**config.mk**
```make
export PLATFORM = asap7
export DESIGN_NAME = spi_tx_queue
export DESIGN_NICKNAME = d
export VERILOG_FILES = /design/src/rtl/spi_tx_queue.sv
export SDC_FILE = /design/constraint.sdc
export NUM_CORES = 1
export LEC_CHECK = 0
export BUFFER_PORTS_ARGS = -buffer_cell BUFx2_ASAP7_75t_R
export CAP_MARGIN = 20
export CORE_MARGIN = 1.5
export CORE_UTILIZATION = 35
export CORNER = TC
export CTS_BUF_LIST = BUFx16f_ASAP7_75t_R
export DETAILED_ROUTE_END_ITERATION = 6
export SYNTH_ARGS = -nofsm -noshare
export SYNTH_HDL_FRONTEND = slang
export SYNTH_SLANG_ARGS = --single-unit
```
**constraint.sdc**
```tcl
# times in ps, capacitances in fF
create_clock -name Clock -period 590 [get_ports Clock]
set_input_delay 88.5 -clock Clock [delete_from_list [all_inputs] [get_ports Clock]]
set_output_delay 88.5 -clock Clock [all_outputs]
set_load 5 [all_outputs]
```
**src/rtl/spi_tx_queue.sv**
```systemverilog
// spi_tx_queue: small word FIFO that feeds an SPI master one word at a time.
// Each word gets a Start pulse, waits for SS low then high, with a busy timeout.
module spi_tx_queue #(
  parameter int BITS    = 32,
  parameter int DEPTH   = 4,
  parameter int GAP     = 2,
  parameter int TIMEOUT = 16
) (
  input  logic                    Clock,
  input  logic                    Reset,
  input  logic [BITS-1:0]         InData,
  input  logic                    InValid,
  output logic                    InReady,
  input  logic                    SS,
  output logic                    Start,
  output logic [BITS-1:0]         Data,
  output logic [$clog2(DEPTH):0]  Count,
  output logic                    Error
);

  localparam int AW = $clog2(DEPTH);
  localparam int GW = $clog2(GAP + 1);
  localparam int TW = $clog2(TIMEOUT + 1);
  localparam logic [AW:0]   FULL  = (AW + 1)'(DEPTH);
  localparam logic [GW-1:0] GLOAD = GW'(GAP);
  localparam logic [TW-1:0] TLAST = TW'(TIMEOUT - 1);

  typedef enum logic [1:0] {
    IDLE,
    ISSUE,
    WAIT_BUSY,
    WAIT_DONE
  } state_t;

  state_t          state;
  logic [BITS-1:0] mem [DEPTH];
  logic [AW-1:0]   wptr;
  logic [AW-1:0]   rptr;
  logic [GW-1:0]   gap;
  logic [TW-1:0]   tmo;
  logic            push;
  logic            pop;
  logic            tmo_hit;

  assign InReady = (Count != FULL);
  assign push    = InValid && InReady;
  // SS low on the last busy cycle wins over the timeout
  assign tmo_hit = (state == WAIT_BUSY) && SS && (tmo == TLAST);
  assign pop     = tmo_hit || ((state == WAIT_DONE) && SS);

  always_ff @(posedge Clock) begin
    if (push) mem[wptr] <= InData;
  end

  always_ff @(posedge Clock or posedge Reset) begin
    if (Reset) begin
      wptr  <= '0;
      rptr  <= '0;
      Count <= '0;
    end else begin
      if (push) wptr <= wptr + 1'b1;
      if (pop)  rptr <= rptr + 1'b1;
      case ({push, pop})
        2'b10:   Count <= Count + 1'b1;
        2'b01:   Count <= Count - 1'b1;
        default: Count <= Count;
      endcase
    end
  end

  always_ff @(posedge Clock or posedge Reset) begin
    if (Reset) begin
      state <= IDLE;
      Start <= 1'b0;
      Data  <= '0;
      gap   <= '0;
      tmo   <= '0;
      Error <= 1'b0;
    end else begin
      Start <= 1'b0;
      unique case (state)
        IDLE: begin
          if (gap != '0) gap <= gap - 1'b1;
          if (Count != '0 && gap == '0) begin
            state <= ISSUE;
            Start <= 1'b1;
            Data  <= mem[rptr];
          end
        end
        ISSUE: begin
          state <= WAIT_BUSY;
          tmo   <= '0;
        end
        WAIT_BUSY: begin
          if (!SS) begin
            state <= WAIT_DONE;
          end else if (tmo_hit) begin
            Error <= 1'b1;
            gap   <= GLOAD;
            state <= IDLE;
          end else begin
            tmo <= tmo + 1'b1;
          end
        end
        WAIT_DONE: begin
          if (SS) begin
            gap   <= GLOAD;
            state <= IDLE;
          end
        end
        default: state <= IDLE;
      endcase
    end
  end

endmodule

```
==> results of run 1 <==
==> final timing paths <==
kind	from	depth (start not counted)	endpoint	slack [ps]
worst max-delay path	Count[1]	6	mem[3][15]	192
worst min-delay path	SS	2	state[0]	46
worst max register to register	Count[1]	6	mem[3][15]	192
worst min register to register	Error	1	Error	57
max in group asynchronous	Reset	3	Data[26]	467
min in group asynchronous	Reset	3	Data[0]	80
==> power groups by stage <==
stage                     clock network (mW)  logic, mW  registers [mW]
after CTS                              0.375      0.828           0.820
final                                  0.370      0.821           0.818
after detailed placement                   0      0.825           0.829
after global placement                     0      0.820           0.830
after global routing                   0.386      0.871           0.831
after floorplan                            0      0.763           0.810
==> through the flow <==
step	std cells	hold WS, ps	utilization
after CTS	1099	43.66	0.3998
final	1099	46.39	0.3998
after detailed placement	1067	58.21	0.3780
after floorplan	910	53.68	-
after global routing	1099	41.65	0.3998
after global placement	1067	56.24	0.3780
==> layout make-up <==
cell class	instances	area, um2
fillers	1628	194.1
repair buffers	82	6.167
well taps	132	3.849
flip-flops and latches	178	56.28
multi-input cells	509	48.57
inverters	116	5.161
clock buffers	18	5.774
clock inverters	14	1.268
tie cells	50	2.187
==> worst max-delay path: cells and delay by family, from the launching register on <==
family          cells  cell delay [ps]
compound gates      2               60
flops               1               83
simple gates        3              140
buf+inv             1               69
==> registers in the layout, indices dropped and copies added (netlist names) <==
signal / cells
Count: 3
Data: 32
state: 2
tmo: 5
wptr: 2
mem: 128
gap: 2
rptr: 2
Error: 1
Start: 1
==> kinds of logic (layout without fill, tap and decap cells) <==
| family | count (synthesis) | after routing | share of synthesized area |
|---|---|---|---|
| other | 1 | 50 | 0.0003782 |
| flip-flops | 178 | 178 | 0.4866 |
| AO/OA/AOI/OAI | 279 | 279 | 0.2409 |
| buffers and inverters | 173 | 230 | 0.09328 |
| XOR/XNOR | 6 | 6 | 0.008446 |
| AND/OR/NAND/NOR | 224 | 224 | 0.1704 |
==> layer usage <==
metal	share of wire	wire length (um)	vias up
M2	0.46	985	3951
M6	0	0	0
M7	0	0	-
M5	0.034	72	0
M3	0.44	939	258
M1	-	-	2930
M4	0.070	151	65
==> placed cells by master, fill, tap and decap left out, drive strengths merged, types with 6 or more instances in the layout <==
cell type,count
DFFASRHQN,50
BUF,100
DFFHQN,128
XNOR2,6
AO21,164
AND2,38
NOR2,130
TIEHI,50
NAND2,37
AOI21,34
OA211,67
INV,129
==> flow_summary_export.csv, run 1 <==
group,metric,value,unit
yosys,synth_warnings,1,
die,rows,66,
final_layout,drive_gt1_frac,0.2441,
worst_setup_path,cp_slowest_cell,"AND2x2",
yosys,yosysSeqAreaShare,0.4866,
die,core,323.3,um2
power_and_ir_drop,power.share.clock,0.184,
yosys,synth_area_leader_cell,"DFFHQNx1",
clock_tree,cts-htree-levels,4,
power_and_ir_drop,leakage,97.29,nW
grt,grt_overflow,0,
grt,grt_max_degree,67,
power_and_ir_drop,power.switching,0.7082,mW
yosys,ys_async_sr_fraction,0.2809,
yosys,syn_inst,861,
clock_tree,cts_resized,0,
final_layout,area_growth,11.75,%
sta,finalCriticalPeriod,398.0,ps
clock_tree,numCtsBuffers,17,
grt,grtUsagem2,0.1458,
worst_setup_path,critPathMaxStageDelay,94,ps
grt,grt_pass1_wl,3433,um
sta,max_slew_margin,0.2810,
sta,worst_pin_slew,230.1,ps
power_and_ir_drop,switching_share,0.3525,
final_layout,final_cell_area,129.3,um2
worst_setup_path,startpoint_type,"register",
placement,pre_cts_ws,211.8,ps
routing,via_count,7204,
yosys,syn_avg_cell_area,0.1343,um2
clock_tree,ctsRootBufferMaster,"BUFx16f",
die,die_y,21.18,um
clock_tree,cts_buffer_depth,2,
sta,max_clock_freq,2513,MHz
grt,grtUsagem3,0.1049,
die,initial_utilization,0.3577,
grt,m4_usage,0.01993,
yosys,ys_types,31,
clock_tree,cts_tree,"done",
job,maxCapViolCount,0,
power_and_ir_drop,power.density,15540,nW/um2
run_status,status,"completed",
placement,hpwl,1343,um
clock_tree,cts_setup_buffers,0,
power_and_ir_drop,power,2.009,mW
sta,fin_crit_sh,0.6746,
power_and_ir_drop,comb_power_share,0.409,
routing,routedWlPerCell,1.955,um
yosys,ys_top_cells_by_count,"AO21x1, NOR2x1, DFFHQNx1, INVx1, OA211x2",
sta,rsz0062_at_grt,"false",
clock_tree,clk_latency,63,ps
routing,viasPerCell,6.555,
sta,worst_clock_skew,7.213,ps
placement,port_buffers,73,
clock_tree,cts.sinks,178,
routing,routed_wl,2148,um
power_and_ir_drop,intPower,1.301,mW
yosys,ys.flop_type,"DFFHQNx1",
yosys,synth_top_cell_area_share,0.3227,
worst_setup_path,cp.arrival,450,ps
worst_setup_path,crit_path_cell_trace,"NAND2x1 > OA211x2 > AND2x2 > BUFx3 > NOR2x1 > AO21x1",
sta,layout_setup_ws,192.0,ps
final_layout,diodes,0,
clock_tree,holdBufCountCts,0,
sta,hold_violations,0,
worst_setup_path,cp.required,642,ps
routing,drt_iter0_markers,121,
worst_setup_path,crit_fanout,45,
yosys,synth_seq_cells,178,
routing,ant_nets,0,
sta,setup_viol,0,
sta,slew_violations,0,
yosys,synthesis.area,115.7,um2
die,die-area,448.5,um2
worst_setup_path,critPathCaptureType,"register",
grt,grt_pass1_vias,6580,
die,ioPinCount,74,
yosys,synth_most_common_cell,"AO21x1",
yosys,synth_area_leaders,"DFFHQNx1, DFFASRHQNx1, AO21x1",
placement,placed_cell_area,122.2,um2
grt,top_usage_layer,"M2",
routing,drc,0,
routing,drt_first_pass_iters,2,
die,die_w,21.18,um
clock_tree,path_clk_slew,13,ps
grt,grt_use_total,0.05876,
worst_setup_path,worstSetupPathType,"register to register",
final_layout,layout.nets,990,
placement,gp_congestion,0.5328,
sta,tns,0,ps
power_and_ir_drop,peakVddDrop,3.282,mV
power_and_ir_drop,power_frac_seq,0.407,
min_path,min_path_type,"input port to register",
Note: power is estimated with default switching activity, not from simulation.
==> inputs of run 2 (changes only) <==
clock period = 410 ps   (was 590 ps; I/O delays follow)
==> run 2 against run 1 <==
Effect of this change:
- sequential power increased by 44%
- clock skew decreased by 0.47 ps
- global-route usage increased by 0.063 points
- critical path type unchanged
- largest power group unchanged
- highest routed layer unchanged
==> flow_summary_export.csv, run 2 (synthesis gave the netlist of run 1 again) <==
group,metric,value,unit
final_layout,final_common_cell,"AO21x1",
clock_tree,cts_buffer_depth,2,
min_path,min_from,"SS",
min_path,holdPathEnd,"state[0]",
sta,worst_clock_skew,6.746,ps
placement,dp_cells,1072,
routing,routed_wl,2180,um
routing,drt_first_pass_iters,3,
die,core,323.3,um2
die,die_y,21.18,um
min_path,min_path_type,"input port to register",
worst_setup_path,r2r_setup_slack,87,ps
routing,viasPerCell,6.460,
grt,grt_max_degree,51,
power_and_ir_drop,power.density,22390,nW/um2
worst_setup_path,r2r-end,"mem[2][1]",
final_layout,drive_gt1_frac,0.2449,
routing,routedWlPerCell,1.975,um
final_layout,fillerInstances,1571,
sta,slew_violations,0,
grt,grt_overflow,0,
placement,hpwl,1410,um
job,maxCapViolCount,0,
sta,hold_ws,20.34,ps
final_layout,layout.nets,995,
worst_setup_path,startpoint_type,"register",
sta,max_clock_freq,3094,MHz
routing,via_count,7132,
sta,setup_viol,0,
final_layout,largest_reg_flops,128,
routing,ant_nets,0,
die,rows,66,
sta,worst_pin_slew,256.5,ps
clock_tree,cts_setup_buffers,0,
sta,rsz0062_at_grt,"false",
sta,hold_violations,0,
placement,port_buffers,73,
final_layout,mostFrequentLayoutCells,"AO21x1, NOR2x1, DFFHQNx1",
clock_tree,cts_tree,"done",
placement,gp_congestion,0.5297,
sta,finalCriticalPeriod,323.2,ps
worst_setup_path,critPathCaptureType,"register",
final_layout,top_register,"mem",
worst_setup_path,crit_fanout,28,
final_layout,area_growth,12.18,%
grt,top_usage_layer,"M2",
clock_tree,path_clk_slew,14,ps
sta,max_slew_margin,0.1986,
final_layout,reg_top3,"mem (128), Data (32), tmo (5)",
routing,drc,0,
sta,tns,0,ps
worst_setup_path,r2r_start,"Count[1]",
worst_setup_path,r2r_cells,6,
power_and_ir_drop,leakage,98.69,nW
final_layout,utilization,0.4013,
grt,grtUsagem3,0.1075,
worst_setup_path,cp.required,463,ps
clock_tree,ctsRootBufferMaster,"BUFx16f",
die,ioPinCount,74,
worst_setup_path,cp.arrival,376,ps
grt,grt_use_total,0.05940,
power_and_ir_drop,peakVddDrop,8.043,mV
clock_tree,numCtsBuffers,17,
worst_setup_path,worstSetupPathType,"register to register",
routing,drt_iter0_markers,119,
run_status,status,"completed",
grt,m4_usage,0.01934,
final_layout,final_cell_count_no_fill,1104,
sta,fin_crit_sh,0.7884,
grt,grt_pass1_wl,3434,um
grt,grtUsagem2,0.1455,
die,die-area,448.5,um2
clock_tree,cts.sinks,178,
grt,grt_pass1_vias,6507,
clock_tree,cts-htree-levels,4,
die,die_w,21.18,um
die,initial_utilization,0.3577,
min_path,holdPathStages,2,
final_layout,diodes,0,
clock_tree,clk_latency,61,ps
clock_tree,holdBufCountCts,0,
clock_tree,cts_resized,0,
run 2: cell count changes in the layout (fill, tap and decap cells not counted):
| cell | previous run | this run |
|---|---|---|
| BUFx3 | 8 | 10 |
| BUFx16f | 18 | 19 |
| INVx1 | 112 | 115 |
| INVx6 | 1 | 0 |
| BUFx6f | 1 | 4 |
| INVx3 | 6 | 5 |
| INVx2 | 8 | 7 |
| CKINVDCx5p33 | 1 | 0 |
run 2: layout make-up:
cell class,count,area [um2],area share
sequential,178,56.28,0.4338
tie,50,2.187,0.01686
multi-input combinational,509,48.57,0.3743
timing repair buffer,87,6.780,0.05225
clock inverter,13,0.8311,0.006405
clock buffer,19,6.094,0.04697
inverter,116,5.161,0.03978
tap,132,3.849,0.02967
run 2: critical path, stage by stage (launching register included):
cell and delay [ps]:
DFFASRHQNx1 83, NAND2x1 26, OA21x2 32, AND3x1 72
BUFx6f 50, NOR2x1 16, AO21x1 23
run 2: power by group:
part	total, mW	internal, mW	switching (mW)
clock	0.539	0.325	0.214
combinational	1.19	0.588	0.600
sequential	1.18	0.977	0.200
run 2: how the worst max path moves through the flow:
stage | start | to | slack [ps] | cells past startpoint
after global placement | Count[1] | mem[2][3] | 100 | 5
after global routing | Count[1] | mem[2][3] | 75 | 6
after CTS | Count[1] | mem[2][19] | 90 | 6
after floorplan | Count[1] | mem[0][0] | 148 | 6
after detailed placement | Count[1] | mem[2][4] | 97 | 5
final | Count[1] | mem[2][1] | 87 | 6
run 2: routing by layer:
metal  vias up  share of wire  wire, um
M5           0          0.038        82
M4          51          0.063       137
M6           0              0         0
M7           -              0         0
M1        2940              -         -
M2        3884           0.46      1003
M3         257           0.44       956
run 2: through the flow:
stage | area (um2) | power (mW) | setup WS [ps]
floorplan | 117.8 | 2.264 | 148.0
global placement | 122.8 | 2.381 | 100.1
detailed placement | 122.8 | 2.386 | 97.11
CTS | 129.7 | 2.925 | 89.95
global route | 129.7 | 3.017 | 74.67
finish | 129.7 | 2.904 | 86.75
